$ cat config.mk
export PLATFORM = asap7
export DESIGN_NAME = revaluate_engine_flat
export DESIGN_NICKNAME = d
export VERILOG_FILES = /design/src/rtl/revaluate_engine_pkg.sv /design/src/rtl/revaluate_engine_if.sv /design/src/rtl/revaluate_engine_row.sv /design/src/rtl/revaluate_engine.sv /design/src/flat_wrapper.sv
export SDC_FILE = /design/constraint.sdc
export NUM_CORES = 1
export LEC_CHECK = 0
export BUFFER_PORTS_ARGS = -buffer_cell BUFx2_ASAP7_75t_R
export CORE_MARGIN = 3
export CORE_UTILIZATION = 56
export CORNER = BC
export DETAILED_ROUTE_END_ITERATION = 8
export GPL_ROUTABILITY_DRIVEN = 0
export GPL_TIMING_DRIVEN = 0
export HOLD_SLACK_MARGIN = 12.0
export PLACE_DENSITY = 0.81
export SLEW_MARGIN = 10
export SYNTH_ARGS = -nofsm -noshare
export SYNTH_HDL_FRONTEND = slang
export SYNTH_HIERARCHICAL = 1
export SYNTH_MINIMUM_KEEP_SIZE = 0
export SYNTH_SLANG_ARGS = --single-unit
$ cat constraint.sdc
# times in ps, capacitances in fF
create_clock -name clk -period 510 [get_ports clk]
set_clock_uncertainty 20 [all_clocks]
set_input_delay 127.5 -clock clk [delete_from_list [all_inputs] [get_ports clk]]
set_output_delay 127.5 -clock clk [all_outputs]
set_load 1 [all_outputs]
$ cat src/rtl/revaluate_engine_pkg.sv
// revaluate_engine_pkg
//   Shared constants and types for the revaluate (chi) engine.
//   LANES/ROWS describe the 5x5 state geometry, ROW_CNT_W sizes the row
//   counter, state_t is the engine FSM encoding.
package revaluate_engine_pkg;
    localparam int LANES     = 5;
    localparam int ROWS      = 5;
    localparam int ROW_CNT_W = 3;

    typedef enum logic [1:0] {
        IDLE = 2'd0,
        RUN  = 2'd1,
        DONE = 2'd2
    } state_t;
endpackage

$ cat src/rtl/revaluate_engine_if.sv
// revaluate_engine_if
//   Valid/ready bus of the revaluate engine, input and output channels.
//   Ports (signals):
//     in_valid/in_ready/in_data/mode   input state channel
//     out_valid/out_ready/out_data     result state channel
//   master: the producer/consumer side; slave: the engine side.
interface revaluate_engine_if #(parameter int W = 1);
    localparam int S = 25 * W;

    logic         in_valid;
    logic         in_ready;
    logic [S-1:0] in_data;
    logic         mode;
    logic         out_valid;
    logic         out_ready;
    logic [S-1:0] out_data;

    modport master (
        output in_valid, in_data, mode, out_ready,
        input  in_ready, out_valid, out_data
    );

    modport slave (
        input  in_valid, in_data, mode, out_ready,
        output in_ready, out_valid, out_data
    );
endinterface

$ cat src/rtl/revaluate_engine_row.sv
// revaluate_engine_row
//   Combinational chi over one row of five W-bit lanes, with bypass.
//   Ports:
//     a       in   5 lanes, lane 0 in the most significant slot
//     bypass  in   1 = copy a to b, 0 = chi
//     b       out  5 result lanes, same layout as a
module revaluate_engine_row
    import revaluate_engine_pkg::*;
#(
    parameter int W = 1
) (
    input  logic [LANES-1:0][W-1:0] a,
    input  logic                    bypass,
    output logic [LANES-1:0][W-1:0] b
);
    // Lane x sits at packed index LANES-1-x so that lane 0 is the MSB end.
    for (genvar x = 0; x < LANES; x++) begin : g_lane
        localparam int X0 = LANES - 1 - x;
        localparam int X1 = LANES - 1 - ((x + 1) % LANES);
        localparam int X2 = LANES - 1 - ((x + 2) % LANES);
        assign b[X0] = bypass ? a[X0] : (a[X0] ^ (~a[X1] & a[X2]));
    end
endmodule

$ cat src/rtl/revaluate_engine.sv
// revaluate_engine
//   Applies chi (or bypass copy) to a 5x5 state of W-bit lanes, one row
//   per cycle. Accepts a state, spends 5 RUN cycles, then presents the
//   result in DONE until the consumer takes it.
//   Ports:
//     clk    in   clock, rising edge
//     rst    in   asynchronous reset, active low
//     clr    in   synchronous clear, same effect as reset
//     bus    --   valid/ready input and output channels (slave side)
//     busy   out  high while rows are being processed
module revaluate_engine
    import revaluate_engine_pkg::*;
#(
    parameter int W = 1
) (
    input  logic                   clk,
    input  logic                   rst,
    input  logic                   clr,
    revaluate_engine_if.slave      bus,
    output logic                   busy
);
    localparam int RW = LANES * W;

    state_t                      state, state_nxt;
    logic [ROW_CNT_W-1:0]        row;
    logic                        row_wrap;
    logic                        mode_q;
    logic [ROWS-1:0][RW-1:0]     in_q;
    logic [ROWS-1:0][RW-1:0]     out_q;
    logic [RW-1:0]               row_in;
    logic [RW-1:0]               row_out;
    logic [ROWS-1:0]             row_en;
    logic                        accept;

    assign row_wrap = (row == ROW_CNT_W'(ROWS - 1));
    assign accept   = bus.in_valid & bus.in_ready;

    // Row 0 is the MSB end, i.e. packed index ROWS-1.
    assign row_in = in_q[ROW_CNT_W'(ROWS - 1) - row];

    revaluate_engine_row #(.W(W)) u_row (
        .a      (row_in),
        .bypass (mode_q),
        .b      (row_out)
    );

    // One-hot write enable per output row; only the active row is written.
    for (genvar r = 0; r < ROWS; r++) begin : g_en
        assign row_en[r] = (state == RUN) && (row == ROW_CNT_W'(r));
    end

    always_comb begin
        state_nxt    = state;
        bus.in_ready = 1'b0;
        case (state)
            IDLE: begin
                bus.in_ready = 1'b1;
                if (bus.in_valid) state_nxt = RUN;
            end
            RUN: begin
                if (row_wrap) state_nxt = DONE;
            end
            DONE: begin
                bus.in_ready = bus.out_ready;
                if (bus.out_ready) state_nxt = bus.in_valid ? RUN : IDLE;
            end
            default: state_nxt = IDLE;
        endcase
    end

    always_ff @(posedge clk or negedge rst) begin
        if (!rst) begin
            state  <= IDLE;
            row    <= '0;
            mode_q <= 1'b0;
            in_q   <= '0;
            out_q  <= '0;
        end else if (clr) begin
            state  <= IDLE;
            row    <= '0;
            mode_q <= 1'b0;
            in_q   <= '0;
            out_q  <= '0;
        end else begin
            state <= state_nxt;
            if (accept) begin
                in_q   <= bus.in_data;
                mode_q <= bus.mode;
                row    <= '0;
            end else if (state == RUN) begin
                row <= row_wrap ? '0 : row + 1'b1;
            end
            for (int r = 0; r < ROWS; r++) begin
                if (row_en[r]) out_q[ROWS-1-r] <= row_out;
            end
        end
    end

    assign bus.out_valid = (state == DONE);
    assign bus.out_data  = out_q;
    assign busy          = (state == RUN);
endmodule

$ cat src/flat_wrapper.sv
// flat-port wrapper written by rule: the top's interface ports become plain ports
module revaluate_engine_flat import revaluate_engine_pkg::*;
#(
    parameter int W = 1
)
  (clk, rst, clr, busy, bus_in_valid, bus_in_data, bus_mode, bus_out_ready, bus_in_ready, bus_out_valid, bus_out_data);
  revaluate_engine_if #(.W(W)) bus_i ();
  input  logic clk;
  input  logic rst;
  input  logic clr;
  output logic busy;
  input wire logic [$bits(bus_i.in_valid)-1:0] bus_in_valid;
  input wire logic [$bits(bus_i.in_data)-1:0] bus_in_data;
  input wire logic [$bits(bus_i.mode)-1:0] bus_mode;
  input wire logic [$bits(bus_i.out_ready)-1:0] bus_out_ready;
  output wire logic [$bits(bus_i.in_ready)-1:0] bus_in_ready;
  output wire logic [$bits(bus_i.out_valid)-1:0] bus_out_valid;
  output wire logic [$bits(bus_i.out_data)-1:0] bus_out_data;
  assign bus_i.in_valid = bus_in_valid;
  assign bus_i.in_data = bus_in_data;
  assign bus_i.mode = bus_mode;
  assign bus_i.out_ready = bus_out_ready;
  assign bus_in_ready = bus_i.in_ready;
  assign bus_out_valid = bus_i.out_valid;
  assign bus_out_data = bus_i.out_data;
  revaluate_engine #(.W(W)) u_core (.clk(clk), .rst(rst), .clr(clr), .bus(bus_i), .busy(busy));
endmodule
==> impl_metrics.csv, run 1 <==
group,metric,value,unit
run_status,status,"completed",
critical_path,critPathMaxFanout,4,
placement,numPortBuffers,57,
drt,dr_total_vias,3296,
cts,clkSinkCount,56,
critical_path,worst_setup_path_start_kind,"input port",
pwr,ir_drop,0.001631,V
synth,syn_area,44.88,um2
global_route,grt_overflow,0,
global_route,track_usage,5.324,%
min_path,min_to,"u_core/bus.out_data[1]$_DFFE_PN0P_",
critical_path,reg2reg_to,"u_core/bus.out_data[19]$_DFFE_PN0P_",
sta,timing.final.hold_violations,0,
pwr,clock_power_share,28.5,%
pwr,pwr-share-seq,41.2,%
run,cap_violations,0,
sta,clock.fmax,2991,MHz
cells_and_area,final_nets,468,
synth,synth_ff_type,"DFFASRHQNx1",
cells_and_area,diodes,0,
drt,drt_first_pass_iters,5,
drt,m2Wirelength,323,um
cts,clk_pin_slew,34,ps
drt,drt_iter0_markers,81,
cts,postCtsSetupBuffers,0,
global_route,grt_pass1_wl,1556,um
critical_path,r2r-start,"u_core/row[2]$_DFFE_PN0P_",
cts,cts_hold_buf,0,
critical_path,r2r.worst_path.cells,9,
cells_and_area,area_growth,20.53,%
synth,ys_ff_latch,56,
sta,finalCritPeriodShare,65.55,%
drt,drc_errors,0,
critical_path,cp-end-kind,"primary output",
placement,post-dp-hpwl,783.4,um
drt,ant_nets,0,
cts,cts_tree,"done",
sta,fin_tns_setup,0,ps
synth,yosysWarnings,34,
pwr,p_total,0.2942,mW
cts,clk_latency,44,ps
synth,synth_seq_area_share,47.30,%
sta,finalSetupViolCount,0,
sta,relSlewSlack,40.63,%
min_path,hold_path.class,"reg -> reg",
floorplanning,pin_count,59,
drt,via_per_inst,6.566,
min_path,hold_depth,2,
cts,cts_resized,0,
pwr,p_per_area,5440,nW/um2
pwr,power.internal,0.1888,mW
drt,totalWireLength,992,um
critical_path,cp.arrival,187,ps
sta,period_needed,334.3,ps
global_route,grt_max_degree,57,
sta,drv_slew,0,
critical_path,r2r_slack,228,ps
floorplanning,die_h,14.95,um
sta,worstMarginPinSlew,190.0,ps
synth,syn_area_per_cell,0.1411,um2
floorplanning,start_util,58.30,%
floorplanning,die-width,14.95,um
drt,post_drt_wl_per_cell,1.976,um
drt,m3_length,461,um
cts,cts_root_buf,"BUFx2",
pwr,comb_power_share,30.3,%
floorplanning,dieArea,223.5,um2
synth,synthCells,318,
pwr,leakagePower,26.94,nW
cells_and_area,drive_above_1_share,34.25,%
drt,wl_m4,148,um
critical_path,required,363,ps
global_route,grt_pass1_vias,3025,
synth,yosysUniqueCellTypes,31,
pwr,switching_share,35.81,%
pwr,switchingPower,0.1054,mW
sta,grt_setup_unrepaired,"no",
cts,cts_buffers,5,
cts,htreeDepth,2,
floorplanning,fp-row-count,32,
floorplanning,coreArea,76.98,um2
min_path,worstHoldStart,"u_core/bus.out_data[1]$_DFFE_PN0P_",
synth,synth-async-reset-ratio,100.0,%
critical_path,crit_type,"in -> out",
cts,max-clock-path-buffers,2,
-- cell usage after synthesis, drive strengths merged, types with 2 or more instances --
master     count  share of area (%)
OR4            2               0.45
OA211         33                8.6
INV           48                4.8
OR3           37                7.2
XNOR2          5                1.9
OAI21         25                6.5
NOR2          11                2.1
AND4           3               0.71
AND5           3               0.78
AO21           7                1.4
NAND2         28                5.6
DFFASRHQN     56                 47
AND3          14                2.7
AND2           3               0.71
OR2           12                2.3
BUF           25                5.4
-- metal layers --
metal	GRT usage [%]	share of wire, %	vias to the layer above
M1	-	-	1233
M2	10.90	33	1797
M3	10.18	46	227
M4	2.905	15	39
M5	2.085	5.9	0
M6	0	0	0
M7	0	0	-
-- sequential cells by signal, summed over array words and instances, names as in the netlist --
| register | flops |
|---|---|
| u_core/bus.out_data | 25 |
| u_core/in_q | 25 |
| u_core/mode_q | 1 |
| u_core/row | 3 |
| u_core/state | 2 |
-- worst max-delay path by stage --
stage | endpoint | slack (ps) | start
2_1_floorplan | bus_in_ready | 206 | bus_out_ready
3_3_place_gp | bus_in_ready | 176 | bus_out_ready
3_5_place_dp | bus_in_ready | 176 | bus_out_ready
4_1_cts | bus_in_ready | 175 | bus_out_ready
5_1_grt | bus_in_ready | 174 | bus_out_ready
6_report | bus_in_ready | 176 | bus_out_ready
-- final cells by class --
class	instances	area, um2
tie cells	56	2.449
well taps	64	1.866
clock inverters	1	0.07290
inverters	48	2.158
clock buffers	7	0.7144
flip-flops and latches	56	21.23
fillers	436	22.89
repair buffers	57	4.155
multi-input cells	188	19.04
plain buffers	25	2.406
-- worst max-delay path: stages --
cell    delay, ps
BUFx2          12
OA21x2         18
BUFx6f         14
BUFx2          14
-- logic make-up (layout without fill, tap and decap cells) --
group / count (synthesis) / count (layout) / share of synthesized area (%)
and+or+nand+nor: 113 / 113 / 22.71
DFF: 56 / 56 / 47.30
xor gates and xnor gates: 6 / 6 / 2.209
other: 1 / 56 / 0.09747
buffers and inverters: 73 / 138 / 10.17
AOI/OAI and AO/OA: 69 / 69 / 17.51
-- per-stage QoR --
step	util, %	worst slack (ps)	cells	cell area (um2)	hold WS (ps)
floorplan	-	205.9	373	47.28	24.55
global placement	69.24	176.4	494	53.30	25.71
detailed placement	69.24	176.2	494	53.30	25.87
CTS	70.27	175.5	502	54.09	26.72
global route	70.27	173.9	502	54.09	27.66
finish	70.27	175.7	502	54.09	26.59
-- placed cells by master, fill, tap and decap left out, types with 11 or more instances in the layout --
cell / count
AND3x1: 14
BUFx2: 75
DFFASRHQNx1: 56
INVx1: 44
NAND2x1: 27
NOR2x1: 11
OA211x2: 33
OAI21x1: 25
OR2x2: 12
OR3x1: 36
TIEHIx1: 56
-- power groups by stage --
stage                     combinational (mW)  sequential (mW)  clock, mW
after floorplan                       0.0708            0.124          0
after global placement                0.0881            0.124          0
after detailed placement              0.0892            0.124          0
after CTS                             0.0893            0.121     0.0841
after global routing                  0.0935            0.122     0.0880
final                                 0.0891            0.121     0.0839
No activity file was read; power rests on OpenSTA's default activity.
==> inputs of run 2 (changes only) <==
--- a/config.mk
+++ b/config.mk
@@ -5,15 +5,16 @@
 export SDC_FILE = /design/constraint.sdc
 export NUM_CORES = 1
 export LEC_CHECK = 0
+export ABC_AREA = 1
 export BUFFER_PORTS_ARGS = -buffer_cell BUFx2_ASAP7_75t_R
 export CORE_MARGIN = 3
-export CORE_UTILIZATION = 56
+export CORE_UTILIZATION = 53
 export CORNER = BC
 export DETAILED_ROUTE_END_ITERATION = 8
 export GPL_ROUTABILITY_DRIVEN = 0
 export GPL_TIMING_DRIVEN = 0
 export HOLD_SLACK_MARGIN = 12.0
-export PLACE_DENSITY = 0.81
+export PLACE_DENSITY = 0.79
 export SLEW_MARGIN = 10
 export SYNTH_ARGS = -nofsm -noshare
 export SYNTH_HDL_FRONTEND = slang
==> constraint.sdc (replaced) <==
# times in ps, capacitances in fF
create_clock -name clk -period 275 [get_ports clk]
set_clock_uncertainty 20 [all_clocks]
set_input_delay 68.75 -clock clk [delete_from_list [all_inputs] [get_ports clk]]
set_output_delay 68.75 -clock clk [all_outputs]
set_load 1 [all_outputs]
==> run 2 against run 1 <==
Compared with the run above:
- clock power increased by 87%
- clock-buffer cell count unchanged
- sequential power grew 120%
- cell area rose by 19%
- register-to-register slack worse by 220 ps
- combinational power grew to 7.5 times the previous value
- worst setup slack got worse by 170 ps
- core utilization down 3.5 points
- non-clock buffer count increased by 5
- area after synthesis up 18%
- critical path type is now reg -> reg
- critical endpoint is now u_core/bus.out_data[20]$_DFFE_PN0P_
==> impl_metrics.csv, run 2 <==
group,metric,value,unit
synth,yosysWarnings,34,
cts,clk_latency,44,ps
drt,dr_total_vias,3442,
global_route,grt_pass1_vias,3343,
global_route,grt_max_degree,57,
floorplanning,coreArea,96.58,um2
drt,ant_nets,0,
synth,syn_area,53.07,um2
pwr,p_per_area,16980,nW/um2
floorplanning,start_util,54.95,%
cts,cts_buffers,5,
drt,m3_length,487,um
sta,worstMarginPinSlew,192.6,ps
synth,yosysMostFrequentCell,"NAND2x1",
sta,fin_tns_setup,0,ps
run_status,status,"completed",
synth,synthAdderAreaFrac,0,%
synth,yosys.area.top_type,"DFFASRHQNx1",
min_path,min_to,"u_core/in_q[13]$_DFFE_PN0P_",
critical_path,cp-end-kind,"register",
drt,post_drt_wl_per_cell,1.721,um
run,cap_violations,0,
global_route,track_usage,4.842,%
floorplanning,die-width,16.01,um
cells_and_area,area_growth,21.43,%
critical_path,critPathLaunch,"u_core/row[1]$_DFFE_PN0P_",
cts,cts_root_buf,"BUFx2",
min_path,hold_depth,3,
global_route,grt_overflow,0,
drt,drc_errors,0,
min_path,worstHoldStart,"bus_in_data[13]",
sta,clock.fmax,3753,MHz
cts,cts_tree,"done",
sta,drv_slew,0,
critical_path,r2r.worst_path.cells,11,
synth,synth-compound-area-share,16.62,%
sta,period_needed,266.5,ps
sta,timing.final.hold_violations,0,
critical_path,worst_setup_path_start_kind,"register",
critical_path,cp_common_cell,"NAND2x2",
pwr,leakagePower,33.05,nW
synth,syn_area_per_cell,0.1364,um2
placement,numPortBuffers,57,
drt,m2Wirelength,386,um
placement,placed_cell_area,61.73,um2
sta,final.setup.worst_slack,8.540,ps
critical_path,path_cells,"BUFx6f, NAND2x2, XOR2x2, OAI21x1, NAND2x2, BUFx3, NAND2x2, XOR2x1, AND2x2, NAND3x1, OAI21x1",
cells_and_area,final_nets,552,
critical_path,r2r-start,"u_core/row[1]$_DFFE_PN0P_",
cts,htreeDepth,2,
synth,synth_simple_gate_area_share,33.21,%
drt,drt_iter0_markers,42,
placement,placed_cells,573,
synth,synth-xor-area-share,0.9341,%
sta,finalCritPeriodShare,96.89,%
cells_and_area,mostFrequentLayoutCell,"NAND2x1",
synth,yosysTopAreaCellShare,40.00,%
sta,worst_hold_slack,15.39,ps
cts,max-clock-path-buffers,2,
critical_path,required,296,ps
synth,synth-async-reset-ratio,100.0,%
cells_and_area,finalNonFillerCells,594,
cells_and_area,num-fill-cells,525,
sta,finalSetupViolCount,0,
drt,totalWireLength,1022,um
cts,clkSinkCount,56,
placement,dp_slack,-12.75,ps
critical_path,crit_type,"reg -> reg",
critical_path,slowest_delay,48,ps
pwr,ir_drop,0.004811,V
synth,ys_ff_latch,56,
synth,synth_ff_type,"DFFASRHQNx1",
critical_path,reg2reg_to,"u_core/bus.out_data[20]$_DFFE_PN0P_",
global_route,grt_pass1_wl,1654,um
critical_path,critPathMaxFanout,8,
floorplanning,dieArea,256.2,um2
cells_and_area,drive_above_1_share,24.52,%
sta,relSlewSlack,39.82,%
drt,wl_m4,107,um
critical_path,path_buf_inv,2,
cells_and_area,layout_common_cells,"NAND2x1, BUFx2, INVx1, DFFASRHQNx1, TIEHIx1",
sta,grt_setup_unrepaired,"no",
synth,synth_seq_area_share,40.00,%
synth,synthCells,389,
floorplanning,fp-row-count,36,
floorplanning,pin_count,59,
cells_and_area,diodes,0,
synth,synthTopCellsByCount,"NAND2x1, INVx1, DFFASRHQNx1",
floorplanning,die_h,16.01,um
drt,drt_first_pass_iters,3,
cells_and_area,final_cell_area,64.44,um2
synth,synth_area_leaders,"DFFASRHQNx1, NAND2x1, NAND3x1",
critical_path,cp.arrival,287,ps
placement,post-dp-hpwl,826.3,um
min_path,hold_path.class,"in -> reg",
cts,clk_pin_slew,36,ps
critical_path,slowest_stage,"DFFASRHQNx1",
synth,yosysUniqueCellTypes,22,
critical_path,r2r_slack,9,ps
drt,via_per_inst,5.795,
critical_path,cp_top_family,"simple AND/OR/NAND/NOR gates",
synth,synth_comb_area_leader,"simple AND/OR/NAND/NOR gates",
## run 2: tightest hold or removal path: stages
cell and delay, ps:
BUFx2 11, NAND2x1 9, AOI21x1 8
## run 2: layout make-up
class	instances	area [um2]	share of cell area (%)
Buffer	17	1.895	2.941
Clock buffer	7	0.7144	1.109
Clock inverter	1	0.07290	0.1131
Inverter	68	3.178	4.932
Multi-Input combinational cell	247	27.53	42.71
Sequential cell	56	21.23	32.94
Tap cell	72	2.100	3.258
Tie cell	56	2.449	3.801
Timing Repair Buffer	70	5.278	8.190
## run 2: kinds of logic (layout without fill, tap and decap cells)
family | count (synthesis) | count (layout)
AOI/OAI and AO/OA | 77 | 77
DFF | 56 | 56
other | 1 | 56
xor gates and xnor gates | 3 | 3
buffers and inverters | 85 | 163
and+or+nand+nor | 167 | 167
## run 2: metal layers
layer	part of all wire (%)	global-route usage (%)	up-vias
M2	38	10.33	1867
M6	0	0	0
M4	10	2.400	28
M3	48	9.320	147
M1	-	-	1400
M7	0	0	-
M5	3.9	1.554	0
## run 2: metrics by stage
| stage | utilization (%) | total power, mW |
|---|---|---|
| after floorplan | - | 0.8067 |
| after global placement | 63.92 | 0.8831 |
| after detailed placement | 63.92 | 0.8904 |
| after CTS | 65.85 | 1.081 |
| after global routing | 66.73 | 1.137 |
| final | 66.73 | 1.094 |
## run 2: repair_timing
item | 4_1_cts | 5_1_grt
hold buffers | 0 | 5
hold endpoints to repair | 0 | 5
cloned | 0 | 0
setup buffers | 5 | 3
gates resized for setup | 14 | 7
pin swaps | 3 | 3
endpoints found under the setup margin | 26 | 25
## run 2: worst max-delay path by stage
stage                                     endpoint  slack (ps)  cells past startpoint
3_3_place_gp    u_core/bus.out_data[3]$_DFFE_PN0P_         -10                     12
6_report       u_core/bus.out_data[20]$_DFFE_PN0P_           9                     11
4_1_cts        u_core/bus.out_data[23]$_DFFE_PN0P_           2                     12
5_1_grt         u_core/bus.out_data[2]$_DFFE_PN0P_        0.06                     12
2_1_floorplan   u_core/bus.out_data[3]$_DFFE_PN0P_           5                     12
3_5_place_dp   u_core/bus.out_data[23]$_DFFE_PN0P_         -13                     12
## run 2: where the power goes
part / switching [mW] / leakage (nW) / internal (mW)
Clock: 0.0970 / 0.571 / 0.0601
Sequential: 0.0206 / 5.72 / 0.252
Combinational: 0.440 / 26.8 / 0.225
